===== src/rtl/bpb_update_queue.sv =====
// In-flight branch tracker: queues predictions from fetch and emits registered
// predictor training beats as execute resolves branches. Optional BPB_UPDATE_STATS_EN adds counters.
`ifndef BPB_T
`define BPB_T 10
`endif

module bpb_update_queue #(
    parameter int INDEX_WIDTH = `BPB_T,
    parameter int DEPTH_WIDTH = 2
) (
    input  logic                   clk_i,
    input  logic                   rst_ni,
    input  logic                   push_i,
    input  logic [INDEX_WIDTH-1:0] push_index_i,
    input  logic [1:0]             push_taken_i,
    output logic                   full_o,
    output logic [DEPTH_WIDTH:0]   count_o,
    input  logic                   resolve_i,
    input  logic                   resolve_taken_i,
    input  logic                   flush_i,
    output logic                   update_en_o,
    output logic [INDEX_WIDTH-1:0] update_index_o,
    output logic                   update_taken_o,
    output logic                   mispredict_o
`ifdef BPB_UPDATE_STATS_EN
    ,
    output logic [31:0]            resolve_cnt_o,
    output logic [31:0]            mispredict_cnt_o
`endif
);

    localparam int DEPTH = 1 << DEPTH_WIDTH;
    localparam logic [DEPTH_WIDTH:0] DEPTH_C = {1'b1, {DEPTH_WIDTH{1'b0}}};
    localparam logic [DEPTH_WIDTH:0] LAST_C  = {1'b0, {DEPTH_WIDTH{1'b1}}};
    localparam logic [DEPTH_WIDTH:0] ONE_C   = {{DEPTH_WIDTH{1'b0}}, 1'b1};

    localparam logic [1:0] ST_EMPTY   = 2'd0;
    localparam logic [1:0] ST_PARTIAL = 2'd1;
    localparam logic [1:0] ST_FULL    = 2'd2;

    logic [INDEX_WIDTH-1:0] mem_index_q [DEPTH];
    logic                   mem_dir_q   [DEPTH];

    logic [DEPTH_WIDTH:0]   head_q, head_d;
    logic [DEPTH_WIDTH:0]   tail_q, tail_d;
    logic [DEPTH_WIDTH:0]   count_q, count_d;
    logic                   upd_en_q, upd_en_d;
    logic [INDEX_WIDTH-1:0] upd_index_q, upd_index_d;
    logic                   upd_taken_q, upd_taken_d;
    logic                   mispredict_q, mispredict_d;

    logic [1:0]             occ_state;
    logic                   resolve_acc;
    logic                   push_acc;

    // Only the predicted direction (counter MSB) matters when training.
    logic                   unused_taken_lsb;
    assign unused_taken_lsb = push_taken_i[0];

    function automatic logic [DEPTH_WIDTH:0] ptr_inc(input logic [DEPTH_WIDTH:0] p);
        ptr_inc = (p == LAST_C) ? '0 : p + ONE_C;
    endfunction

    always_comb begin
        occ_state = ST_PARTIAL;
        if (count_q == '0) begin
            occ_state = ST_EMPTY;
        end else if (count_q == DEPTH_C) begin
            occ_state = ST_FULL;
        end
    end

    always_comb begin
        resolve_acc  = resolve_i && (occ_state != ST_EMPTY);
        push_acc     = push_i && !flush_i && ((occ_state != ST_FULL) || resolve_acc);

        head_d       = head_q;
        tail_d       = tail_q;
        count_d      = count_q;
        upd_en_d     = resolve_acc;
        upd_index_d  = upd_index_q;
        upd_taken_d  = upd_taken_q;
        mispredict_d = mispredict_q;

        // A flush still lets the same-cycle resolve produce its beat.
        if (resolve_acc) begin
            upd_index_d  = mem_index_q[head_q[DEPTH_WIDTH-1:0]];
            upd_taken_d  = resolve_taken_i;
            mispredict_d = mem_dir_q[head_q[DEPTH_WIDTH-1:0]] ^ resolve_taken_i;
        end

        if (flush_i) begin
            head_d  = '0;
            tail_d  = '0;
            count_d = '0;
        end else begin
            if (resolve_acc) head_d = ptr_inc(head_q);
            if (push_acc)    tail_d = ptr_inc(tail_q);
            if (push_acc && !resolve_acc) begin
                count_d = count_q + ONE_C;
            end else if (!push_acc && resolve_acc) begin
                count_d = count_q - ONE_C;
            end
        end
    end

    always_ff @(posedge clk_i) begin
        if (push_acc) begin
            mem_index_q[tail_q[DEPTH_WIDTH-1:0]] <= push_index_i;
            mem_dir_q[tail_q[DEPTH_WIDTH-1:0]]   <= push_taken_i[1];
        end
    end

    always_ff @(posedge clk_i or negedge rst_ni) begin
        if (!rst_ni) begin
            head_q       <= '0;
            tail_q       <= '0;
            count_q      <= '0;
            upd_en_q     <= 1'b0;
            upd_index_q  <= '0;
            upd_taken_q  <= 1'b0;
            mispredict_q <= 1'b0;
        end else begin
            head_q       <= head_d;
            tail_q       <= tail_d;
            count_q      <= count_d;
            upd_en_q     <= upd_en_d;
            upd_index_q  <= upd_index_d;
            upd_taken_q  <= upd_taken_d;
            mispredict_q <= mispredict_d;
        end
    end

    assign full_o         = (occ_state == ST_FULL);
    assign count_o        = count_q;
    assign update_en_o    = upd_en_q;
    assign update_index_o = upd_index_q;
    assign update_taken_o = upd_taken_q;
    assign mispredict_o   = mispredict_q;

`ifdef BPB_UPDATE_STATS_EN
    logic [31:0] resolve_cnt_q, resolve_cnt_d;
    logic [31:0] mispredict_cnt_q, mispredict_cnt_d;

    // Counters advance on the same edge the beat appears; flush leaves them alone.
    always_comb begin
        resolve_cnt_d    = resolve_cnt_q;
        mispredict_cnt_d = mispredict_cnt_q;
        if (resolve_acc) begin
            resolve_cnt_d = resolve_cnt_q + 32'd1;
            if (mispredict_d) mispredict_cnt_d = mispredict_cnt_q + 32'd1;
        end
    end

    always_ff @(posedge clk_i or negedge rst_ni) begin
        if (!rst_ni) begin
            resolve_cnt_q    <= '0;
            mispredict_cnt_q <= '0;
        end else begin
            resolve_cnt_q    <= resolve_cnt_d;
            mispredict_cnt_q <= mispredict_cnt_d;
        end
    end

    assign resolve_cnt_o    = resolve_cnt_q;
    assign mispredict_cnt_o = mispredict_cnt_q;
`else
    // Statistics counters are compiled out in this build.
`endif

endmodule


===== config.mk =====
export PLATFORM = ihp-sg13g2
export DESIGN_NAME = bpb_update_queue
export DESIGN_NICKNAME = d
export VERILOG_FILES = /design/src/rtl/bpb_update_queue.sv
export SDC_FILE = /design/constraint.sdc
export NUM_CORES = 1
export LEC_CHECK = 0
export ABC_CLOCK_PERIOD_IN_PS = 2500
export BUFFER_PORTS_ARGS = -buffer_cell sg13g2_buf_2
export CORE_ASPECT_RATIO = 0.9
export CORE_MARGIN = 20
export CORE_UTILIZATION = 41
export CTS_CLUSTER_SIZE = 8
export DETAILED_ROUTE_END_ITERATION = 8
export GPL_ROUTABILITY_DRIVEN = 0
export PLACE_DENSITY_LB_ADDON = 0.15
export SKIP_CTS_REPAIR_TIMING = 1
export SYNTH_ARGS = -nofsm -noshare
export SYNTH_HDL_FRONTEND = slang
export SYNTH_SLANG_ARGS = --single-unit

===== constraint.sdc =====
create_clock -name clk_i -period 2.5 [get_ports clk_i]
set_input_delay 0.125 -clock clk_i [delete_from_list [all_inputs] [get_ports clk_i]]
set_output_delay 0.125 -clock clk_i [all_outputs]
set_load 0.02 [all_outputs]

-- Yosys cells after proc, flatten, opt, wreduce, memory -nomap -nowiden
Memory sizes are Yosys's and may differ from the RTL's. A register that Yosys moved wholly into a read port is not among the register bits.
Cells that the tools add are included.
- add/sub/neg operators: 4
- $mul: 0
- div/mod/pow operators: 0
- order comparisons: 0
- equal/unequal tests: 5
- shifts and indexed selects: 0
- muxes and demuxes: 13
- bitwise operators: 1
- reduce and logical (&&, ||, !) cells: 15
- operator list (operator ; count):
    $mux 3 ; 9
    $add 3x1->3 const B ; 3
    $eq 3x2->1 const B ; 2
    $reduce_bool 2->1 ; 3
    $logic_and 1x1->1 ; 5
    $logic_not 1->1 ; 4
    $mux 2 ; 2
    $eq 3x3->1 const B ; 1
    $logic_not 3->1 ; 1
    $reduce_bool 3->1 ; 1
    $sub 3x1->3 const B ; 1
    $eq 2x2->1 const B ; 1
    $mux 1 ; 2
    $ne 2x2->1 const B ; 1
    $logic_or 1x1->1 ; 1
    $xor 1x1->1 ; 1
- register bits: 12
- bits in latches: 0
- RAM bits: 44
- memory bits (read-only): 0
- input bits: 18
- output and inout port bits: 17
- word-level logic and storage cells: 46
- memories: 2
- memories (name ; words ; bits a word ; rd ports ; clocked after Yosys merged registers in ; wr ports ; RTL line ; source):
    mem_index_q ; 4 ; 10 ; 1 ; 1 ; 1 ; 41 ; logic [INDEX_WIDTH-1:0] mem_index_q [DEPTH];
    mem_dir_q ; 4 ; 1 ; 1 ; 0 ; 1 ; 42 ; logic mem_dir_q [DEPTH];

-- Longest topological paths before layout
Gate-level depths: netlist of run 1.
- depth after elaboration: 12
- gate-level depth with buffers: 5
- mapped depth without buffers: 4

-- Worst setup path after synthesis of run 1
No wires, ideal clock.
- kind: register to register
- start: register count_q[1], in the netlist count_o[1]
- end: memory mem_dir_q[0]
- setup time: 122 ps
- arrival: 923 ps
- data required time: 2378 ps
- slack: 1456 ps
- cell stages (with the launch flop): 6
- clock period less this slack: 1044 ps
- path through: dfrbpq_1 -> nor2_1 -> a21o_1 -> nor3_2 -> buf_8 -> mux2_1
- word-level cells in the longest chain between the ends: 9
- RTL lines (what ; RTL line ; source):
    start, declared ; 46 ; logic [DEPTH_WIDTH:0] count_q, count_d;
    start signal, assigned ; 126 ; count_q <= count_d;
    $eq 3x3->1 ; 68 ; end else if (count_q == DEPTH_C) begin
    $mux 2 ; 68 ;
    $mux 2 * ; 66 ; if (count_q == '0) begin
    $reduce_bool 2->1 ; 74 ; resolve_acc = resolve_i && (occ_state != ST_EMPTY);
    $logic_and 1x1->1 ; 74 ;
    $logic_or 1x1->1 * ; 75 ; push_acc = push_i && !flush_i && ((occ_state != ST_FULL) || resolve_acc);
    $logic_and 1x1->1 * ; 75 ;
    $mux 1 * ; 108 ; if (push_acc) begin
    $mux 1 (not written as such) * ; 110 ; mem_dir_q[tail_q[DEPTH_WIDTH-1:0]] <= push_taken_i[1];
    end, declared ; 42 ;
Mark *: on every way between the ends. The rest lies on a longest branch, timed or not.

-- Worst setup path after layout of run 1
- start: register count_q[1], in the netlist count_o[1]
- end: memory mem_index_q[0][9] (netlist bit)
- word-level cells in the longest chain between the ends: 9
- RTL lines (what ; RTL line ; source):
    $eq 3x3->1 ; 68 ;
    $mux 2 ; 68 ;
    $mux 2 * ; 66 ;
    $reduce_bool 2->1 ; 74 ;
    $logic_and 1x1->1 ; 74 ;
    $logic_or 1x1->1 * ; 75 ;
    $logic_and 1x1->1 * ; 75 ;
    $mux 1 * ; 108 ;
    $mux 1 (not written as such) * ; 109 ; mem_index_q[tail_q[DEPTH_WIDTH-1:0]] <= push_index_i;
    end, declared ; 41 ;
Marks and branches as above.

==> impl_metrics.py, run 1 <==
metrics = {
    "synth": {
        "synth_top_area_share_pct": 61.28,
        "syn_avg_cell_area_um2": 27.96,
        "synth_cell_types": 29,
        "syn_inst": 183,
        "ys_seq_elements": 64,
        "ys_top_cells_by_area": "dfrbpq_1 (61%), mux2_1 (20%), mux4_1 (8.2%)",
        "synth_largest_area_cell": "dfrbpq_1",
        "seq_area_frac_synth_pct": 61.28,
        "netlist_area_um2": 5117,
        "yosys_warnings": 1,
    },
    "worst_hold_path": {
        "hp-class": "input pin to flop",
    },
    "finish": {
        "syn2layout_area_growth_pct": 22.87,
        "final_common_cell": "dfrbpq_1",
        "mostFrequentLayoutCells": "dfrbpq_1 (64), mux2_1 (57), tiehi (44)",
        "nFillCells": 636,
        "drive_above_1_share_pct": 18.15,
        "utilization_pct": 52.60,
        "nets": 312,
        "diodes": 0,
    },
    "critical_path": {
        "arrival_ps": 1650,
        "end_kind": "flop",
        "startpoint_type": "flop",
        "worstPathRequired_ps": 2710,
        "critPathMaxFanout": 8,
        "crit_type": "flop to flop",
    },
    "power_and_ir_drop": {
        "p_per_area_nw_per_um2": 471.6,
        "p_seq_share_pct": 61.0,
        "p_int_mw": 2.452,
        "swShare_pct": 17.28,
        "pwr-share-clk_pct": 25.2,
        "vdd_drop_max_v": 0.003274,
        "cellLeakagePower_nw": 396.6,
        "share_comb_of_total_power_pct": 13.7,
        "power_switching_uw": 512.4,
    },
    "sta": {
        "rsz0062_at_grt": "no",
        "min_period_over_period_pct": 57.32,
        "max_freq_ghz": 0.6978,
        "slew-limit-headroom_pct": 86.73,
        "drv_fanout": 1,
        "slew_violations": 0,
        "finClkSkew_ps": 3.846,
        "fin_tns_setup_ps": 0,
        "setup_viol": 0,
        "final-hold-violation-count": 0,
        "period_needed_ps": 1433,
        "holdWs_ps": 16.10,
        "worstMarginPinSlew_ps": 332.8,
    },
    "status": {
        "violations": "max-fanout violations",
        "status": "finished with violations",
    },
    "floorplan": {
        "die_width_um": 157.8,
        "rows": 27,
        "core_um2": 11950,
        "boundaryPins": 35,
        "tap_cells": 0,
        "die_h_um": 146.0,
        "fp.dieArea_um2": 23030,
        "start_util_pct": 42.81,
    },
    "route": {
        "wl_metal2_mm": 3.944,
        "postRouteAntennaNets": 0,
        "wl_metal3_mm": 3.856,
        "routed_wl_mm": 7.805,
        "drcViolationCount": 0,
        "routed-wl-metal4_um": 5,
        "wl_per_cell_um": 26.73,
        "drt_iter0_drc": 57,
        "detail_route.vias_per_cell": 5.531,
        "first_pass_iters": 4,
        "vias": 1615,
    },
    "clock_tree": {
        "h-tree-depth": 4,
        "clock-sinks": 64,
        "clkTransAtPathRegs_ps": 30,
        "insertion_delay_ps": 330,
        "cts_tree": "done",
        "root_buffer": "buf_4",
        "ctsLongestPathBuffers": 2,
        "cts_buffers": 17,
    },
    "global_routing": {
        "grt_util_all_layers_pct": 4.983,
        "grt_pass1_wl_mm": 11.94,
        "antenna_found_initial": 0,
        "grt_pass1_vias": 1792,
        "grt_overflow": 0,
        "grt_max_degree": 17,
    },
    "placement": {
        "hpwlAfterDp_mm": 5.587,
        "numPortBuffers": 33,
    },
    "flow_run": {
        "cap_viol_max_count": 0,
    },
}
[metal layers]
| layer | part of all wire (%) | up-vias | global-route usage, % |
|---|---|---|---|
| Metal5 | 0 | - | 0 |
| Metal4 | 0.064 | 0 | 0 |
| Metal3 | 49 | 6 | 8.825 |
| Metal2 | 51 | 694 | 11.31 |
| Metal1 | - | 915 | - |
[power by group through the flow]
stage | registers (mW) | logic (mW) | clock network [mW]
3_3_place_gp | 1.83 | 0.400 | 0
6_report | 1.81 | 0.408 | 0.748
3_5_place_dp | 1.83 | 0.406 | 0
2_1_floorplan | 1.85 | 0.231 | 0
5_1_grt | 1.83 | 0.443 | 0.811
4_1_cts | 1.82 | 0.407 | 0.769
[final cells by class]
cell class	instances	area, µm²	share of cell area, %
tie cells	44	319.3	5.079
multi-input cells	107	1851	29.44
flip-flops and latches	64	3135	49.87
repair buffers	57	573.4	9.120
clock buffers	17	391.9	6.234
inverters	3	16.33	0.2597
[synth_stat cells (all sizes together)]
| cell type | n |
|---|---|
| and4 | 1 |
| a21oi | 6 |
| nand3b | 2 |
| nor2 | 4 |
| xnor2 | 1 |
| inv | 3 |
| xor2 | 2 |
| or3 | 1 |
| a21o | 1 |
| dfrbpq | 64 |
| nand2b | 1 |
| o21ai | 4 |
| and2 | 1 |
| nor4 | 1 |
| mux4 | 11 |
| tiehi | 1 |
| a22oi | 1 |
| nor2b | 5 |
| nand3 | 3 |
| nand2 | 3 |
| mux2 | 57 |
| nor3 | 2 |
| buf | 8 |
[state kept, by name (all words and copies together) (netlist names)]
register and count:
update_index_o 10, update_taken_o 1, mem_index_q 40, tail_q 2, update_en_o 1, mispredict_o 1, count_o 3, head_q 2
mem_dir_q 4
[critical path: stages, from the launching register on]
cell and delay [ps]:
dfrbpq_1 260, nor2_1 120, a21o_1 180, nor3_2 220
buf_1 300, mux2_1 230
[per-stage QoR]
stage	area [µm²]	power (mW)	setup slack, ps	instances
6_report	6287	2.965	1067	292
5_1_grt	6287	3.088	949.0	292
4_1_cts	6107	2.993	1047	281
3_5_place_dp	5715	2.233	1066	264
3_3_place_gp	5715	2.228	1096	264
2_1_floorplan	5429	2.085	1456	226
[worst paths after layout]
kind,from,end,slack (ps),cells past startpoint
worst min-delay path,push_index_i[9],mem_index_q[1][9]$_DFFE_PP_,20,2
min in group asynchronous,rst_ni,tail_q[0]$_DFFE_PN0P_,30,1
worst max register to register,count_o[1]$_DFFE_PN0P_,mem_index_q[0][9]$_DFFE_PP_,1070,5
worst max-delay path,count_o[1]$_DFFE_PN0P_,mem_index_q[0][9]$_DFFE_PP_,1070,5
max in group asynchronous,rst_ni,update_index_o[3]$_DFFE_PN0P_,2000,3
worst min register to register,mispredict_o$_DFFE_PN0P_,mispredict_o$_DFFE_PN0P_,280,2
[logic make-up after synthesis]
kind of cell | count (synthesis) | synth area share [%]
multiplexers | 68 | 28.40
flip-flops | 64 | 61.28
AND/OR/NAND/NOR | 24 | 4.575
AO/OA/AOI/OAI | 12 | 2.340
buffers and inverters | 11 | 2.411
XOR/XNOR | 3 | 0.8511
other | 1 | 0.1418
Note: power is estimated with default switching activity, not from simulation.
==> run 2: changes to the inputs <==
--- a/config.mk
+++ b/config.mk
@@ -5,7 +5,7 @@
 export SDC_FILE = /design/constraint.sdc
 export NUM_CORES = 1
 export LEC_CHECK = 0
-export ABC_CLOCK_PERIOD_IN_PS = 2500
+export ABC_CLOCK_PERIOD_IN_PS = 1400
 export BUFFER_PORTS_ARGS = -buffer_cell sg13g2_buf_2
 export CORE_ASPECT_RATIO = 0.9
 export CORE_MARGIN = 20
==> constraint.sdc (replaced) <==
create_clock -name clk_i -period 1.4 [get_ports clk_i]
set_input_delay 0.07 -clock clk_i [delete_from_list [all_inputs] [get_ports clk_i]]
set_output_delay 0.07 -clock clk_i [all_outputs]
set_load 0.02 [all_outputs]
==> run 2 against run 1 <==
Compared with the run above:
- the flow still finishes with violations (max-fanout violations)
- combinational power is 83% higher
- critical path type is now input pin to flop
- first-iteration DRC count is 23% lower
- core utilization is 1.2 points higher
- largest power group unchanged
- register-to-register slack worse by 850 ps
- count of clock-buffer cells in the layout stayed put
- wire length is 3.2% higher
- sequential power is 79% higher
==> impl_metrics.py, run 2 (synthesized netlist as in run 1, its figures left out) <==
metrics = {
    "global_routing": {
        "grt_pass1_wl_mm": 12.69,
        "grt.metal2_usage_pct": 12.19,
        "antenna_found_initial": 0,
        "grt_overflow": 0,
        "grt_max_degree": 17,
        "grt_pass1_vias": 1871,
        "grt_util_all_layers_pct": 5.152,
        "top_usage_layer": "Metal2",
        "use_metal4_pct": 0,
        "use_metal3_pct": 8.732,
    },
    "critical_path": {
        "crit_type": "input pin to flop",
        "r2r_cells": 5,
        "max_stage_delay_ps": 360,
        "arrival_ps": 1420,
        "worstPathRequired_ps": 1620,
        "end_kind": "flop",
        "cpMaxStageDelayCell": "nand3_1",
        "path_depth": 7,
        "path_cells": "dlygate4sd3_1 -> buf_2 -> nand2b_1 -> a21oi_2 -> nand3_1 -> buf_8 -> mux2_1",
        "path_buf_inv": 3,
        "critPathMaxFanout": 8,
        "startpoint_type": "input pin",
        "crit_family": "buffers and inverters",
    },
    "sta": {
        "finClkSkew_ps": 3.548,
        "final-hold-violation-count": 0,
        "slew_violations": 0,
        "drv_fanout": 1,
        "period_needed_ps": 1206,
        "max_freq_ghz": 0.8290,
        "rsz0062_at_grt": "no",
        "worstMarginPinSlew_ps": 394.0,
        "slew-limit-headroom_pct": 84.29,
        "min_period_over_period_pct": 86.17,
        "fin_tns_setup_ps": 0,
        "holdWs_ps": 17.85,
        "setup_viol": 0,
    },
    "clock_tree": {
        "cts_buffers": 17,
        "h-tree-depth": 4,
        "ctsLongestPathBuffers": 2,
        "cts_tree": "done",
        "clkTransAtPathRegs_ps": 30,
        "clock-sinks": 64,
        "root_buffer": "buf_4",
        "insertion_delay_ps": 330,
    },
    "finish": {
        "syn2layout_area_growth_pct": 25.74,
        "utilization_pct": 53.83,
        "largest_reg_flops": 40,
        "finalInstanceArea_um2": 6434,
        "diodes": 0,
        "drive_above_1_share_pct": 19.47,
        "nets": 323,
        "mostFrequentLayoutCells": "dfrbpq_1 (64), mux2_1 (57), tiehi (44)",
        "final_common_cell": "dfrbpq_1",
    },
    "flow_run": {
        "cap_viol_max_count": 0,
    },
    "floorplan": {
        "core_um2": 11950,
        "tap_cells": 0,
        "die_h_um": 146.0,
        "fp.dieArea_um2": 23030,
        "die_width_um": 157.8,
        "start_util_pct": 42.81,
        "rows": 27,
        "boundaryPins": 35,
    },
    "route": {
        "drt_iter0_drc": 44,
        "detail_route.vias_per_cell": 5.571,
        "routed_wl_mm": 8.054,
        "wl_per_cell_um": 26.58,
        "drcViolationCount": 0,
        "first_pass_iters": 4,
        "vias": 1688,
        "postRouteAntennaNets": 0,
    },
    "placement": {
        "hpwlAfterDp_mm": 5.939,
        "numPortBuffers": 33,
        "place_area_um2": 5813,
    },
    "power_and_ir_drop": {
        "cellLeakagePower_nw": 390.6,
        "vdd_drop_max_v": 0.01006,
        "p_per_area_nw_per_um2": 829.7,
    },
    "status": {
        "violations": "max-fanout violations",
        "status": "finished with violations",
    },
    "worst_hold_path": {
        "hp-class": "input pin to flop",
        "worst_hold_path.num_cells": 3,
    },
}
==> run 2: cell count changes in the layout (fill, tap and decap cells not counted), sizes merged <==
cell	delta
dlygate4sd3	+3
buf	+8
==> run 2: area by class of cell <==
class	count	area [µm²]
Inverter	3	16.33
Timing Repair Buffer	68	720.3
Clock buffer	17	391.9
Tie cell	44	319.3
Sequential cell	64	3135
Multi-Input combinational cell	107	1851
Fill cell	630	5519
==> run 2: final timing paths <==
kind,from,end,slack [ps]
worst max-delay path,push_i,mem_index_q[3][6]$_DFFE_PP_,190
worst min-delay path,resolve_i,update_en_o$_DFF_PN0_,20
max in group asynchronous,rst_ni,update_index_o[9]$_DFFE_PN0P_,740
worst max register to register,count_o[2]$_DFFE_PN0P_,mem_index_q[3][6]$_DFFE_PP_,220
worst min register to register,mispredict_o$_DFFE_PN0P_,mispredict_o$_DFFE_PN0P_,290
min in group asynchronous,rst_ni,update_index_o[1]$_DFFE_PN0P_,350
==> run 2: stage by stage <==
step / instances / power [mW] / worst slack [ps]
4_1_cts: 289 / 5.367 / 228.0
5_1_grt: 303 / 5.535 / 106.5
3_3_place_gp: 272 / 3.990 / 244.0
2_1_floorplan: 226 / 3.723 / 355.8
3_5_place_dp: 272 / 4.007 / 246.8
6_report: 303 / 5.338 / 193.7
==> run 2: layer usage <==
layer	routed length (µm)	vias to the layer above	share of wire (%)
Metal5	0	-	0
Metal4	115	0	1.4
Metal3	3880	17	48
Metal2	4058	737	50
Metal1	-	934	-
==> run 2: power by group <==
| part | switching [mW] | total, mW | internal, mW |
|---|---|---|---|
| logic | 0.298 | 0.747 | 0.449 |
| registers | 0.156 | 3.24 | 3.08 |
| clock network | 0.492 | 1.35 | 0.859 |
| total | 0.947 | 5.34 | 4.39 |
==> run 2: worst reg2reg max path, stage delays in order (launching register included) <==
cell	delay (ps)
dfrbpq_1	180
nor2b_1	90
a21oi_2	110
nand3_1	360
buf_8	190
mux2_1	140
==> run 3: changes to the inputs <==
--- a/config.mk
+++ b/config.mk
@@ -7,13 +7,14 @@
 export LEC_CHECK = 0
 export ABC_CLOCK_PERIOD_IN_PS = 1400
 export BUFFER_PORTS_ARGS = -buffer_cell sg13g2_buf_2
+export CAP_MARGIN = 25
 export CORE_ASPECT_RATIO = 0.9
 export CORE_MARGIN = 20
 export CORE_UTILIZATION = 41
+export CTS_BUF_LIST = sg13g2_buf_8
 export CTS_CLUSTER_SIZE = 8
 export DETAILED_ROUTE_END_ITERATION = 8
 export GPL_ROUTABILITY_DRIVEN = 0
-export PLACE_DENSITY_LB_ADDON = 0.15
 export SKIP_CTS_REPAIR_TIMING = 1
 export SYNTH_ARGS = -nofsm -noshare
 export SYNTH_HDL_FRONTEND = slang
==> run 3 against run 2 <==
Compared with the run above:
- the run still ends with max-fanout violations unresolved
- worst hold slack gained 37 ps
- sequential power is essentially flat
- global-route usage shrank 0.20 points
- clock skew shrank 0.91 ps
- combinational power shrank 2.9%
- die area is the same
- sequential share of layout area grew 1.8 points
- highest routed layer unchanged
==> impl_metrics.py, run 3 (synthesized netlist as in run 1, its figures left out) <==
metrics = {
    "finish": {
        "diodes": 0,
        "finalInstanceArea_um2": 6203,
        "nFillCells": 645,
        "nets": 307,
        "utilization_pct": 51.90,
        "mostFrequentLayoutCells": "dfrbpq_1 (64), mux2_1 (57), tiehi (44)",
        "multi_input_area_um2": 1851,
        "drive_above_1_share_pct": 20.21,
        "final-seq-area_um2": 3135,
        "final_common_cell": "dfrbpq_1",
        "largest_reg_flops": 40,
        "final_cells": 287,
        "syn2layout_area_growth_pct": 21.24,
    },
    "floorplan": {
        "boundaryPins": 35,
        "fp.dieArea_um2": 23030,
        "tap_cells": 0,
        "die_width_um": 157.8,
        "start_util_pct": 42.81,
        "core_um2": 11950,
        "die_h_um": 146.0,
        "rows": 27,
    },
    "critical_path": {
        "critPathMaxFanout": 7,
        "arrival_ps": 1280,
        "startpoint_type": "flop",
        "path_cells": "nor2b_1 -> a21oi_2 -> nand3_1 -> buf_8 -> mux2_1",
        "crit_family": "simple AND/OR/NAND/NOR gates",
        "cpMaxStageDelayCell": "nand3_1",
        "ff2ff_setup_slack_ps": 220,
        "crit_type": "flop to flop",
        "end_kind": "flop",
        "path_buf_inv": 1,
        "worstPathRequired_ps": 1500,
        "max_stage_delay_ps": 370,
    },
    "global_routing": {
        "grt_pass1_vias": 1839,
        "grt_overflow": 0,
        "grt_util_all_layers_pct": 4.952,
        "grt_max_degree": 17,
        "grt_pass1_wl_mm": 12.22,
        "antenna_found_initial": 0,
    },
    "route": {
        "drcViolationCount": 0,
        "drt_iter0_drc": 63,
        "first_pass_iters": 4,
        "detail_route.vias_per_cell": 5.578,
        "vias": 1601,
        "wl_per_cell_um": 26.87,
        "postRouteAntennaNets": 0,
        "routed_wl_mm": 7.712,
    },
    "sta": {
        "period_needed_ps": 1182,
        "final-hold-violation-count": 0,
        "slew_violations": 0,
        "slew-limit-headroom_pct": 84.01,
        "min_period_over_period_pct": 84.40,
        "worstMarginPinSlew_ps": 401.0,
        "max_freq_ghz": 0.8463,
        "setup_viol": 0,
        "finClkSkew_ps": 2.643,
        "rsz0062_at_grt": "no",
        "fin_tns_setup_ps": 0,
        "drv_fanout": 1,
    },
    "clock_tree": {
        "root_buffer": "buf_8",
        "cts_tree": "done",
        "insertion_delay_ps": 220,
        "h-tree-depth": 4,
        "cts_buffers": 17,
        "clock-sinks": 64,
        "ctsLongestPathBuffers": 2,
        "clkTransAtPathRegs_ps": 30,
    },
    "power_and_ir_drop": {
        "p_seq_share_pct": 60.9,
        "share_comb_of_total_power_pct": 13.6,
        "vdd_drop_max_v": 0.006278,
        "power_switching_uw": 922.8,
        "p_int_mw": 4.392,
        "pwr-share-clk_pct": 25.4,
        "swShare_pct": 17.36,
        "p_per_area_nw_per_um2": 856.8,
        "cellLeakagePower_nw": 398.6,
    },
    "placement": {
        "numPortBuffers": 33,
        "dp_cells": 270,
        "place_area_um2": 5802,
        "hpwlAfterDp_mm": 5.735,
    },
    "status": {
        "status": "finished with violations",
        "violations": "max-fanout violations",
    },
    "worst_hold_path": {
        "hp-class": "input pin to flop",
    },
    "flow_run": {
        "cap_viol_max_count": 0,
    },
}
-- run 3: through the flow --
step	setup slack, ps	hold WS, ps	power (mW)
floorplan	355.8	122.7	3.723
CTS	236.6	44.33	5.370
finish	218.4	54.42	5.315
global route	130.9	41.79	5.518
global placement	249.8	273.1	3.985
detailed placement	237.5	278.8	4.004
-- run 3: final timing paths --
kind	startpoint	end	depth (start not counted)
max in group asynchronous	rst_ni	update_index_o[8]$_DFFE_PN0P_	2
min reg2reg	mispredict_o$_DFFE_PN0P_	mispredict_o$_DFFE_PN0P_	2
min	resolve_taken_i	update_taken_o$_DFFE_PN0P_	2
max reg2reg	count_o[2]$_DFFE_PN0P_	mem_index_q[2][8]$_DFFE_PP_	5
max	count_o[2]$_DFFE_PN0P_	mem_index_q[2][8]$_DFFE_PP_	5
min in group asynchronous	rst_ni	count_o[2]$_DFFE_PN0P_	1
-- run 3: cell type report --
type / count / area share, %
clock buffer: 17 / 6.464
sequential: 64 / 50.54
tie: 44 / 5.148
multi-input combinational: 107 / 29.83
timing repair buffer: 52 / 7.751
inverter: 3 / 0.2632
-- run 3: metal layers --
layer,routed length (µm),up-vias,global-route usage [%],share of wire [%]
Metal1,-,902,-,-
Metal2,4091,695,11.78,53
Metal3,3609,4,8.344,47
Metal4,12,0,0,0.16
Metal5,0,-,0,0
-- run 3: worst reg2reg max path: stages (launching register included) --
cell	delay (ps)
dfrbpq_1	170
nor2b_1	90
a21oi_2	110
nand3_1	370
buf_8	200
mux2_1	140
-- run 3: power groups by stage --
stage               Clock, mW  Sequential [mW]  Combinational (mW)
finish                   1.35             3.24               0.725
global route             1.45             3.28               0.788
CTS                      1.38             3.25               0.740
detailed placement          0             3.27               0.739
global placement            0             3.26               0.725
floorplan                   0             3.31               0.412
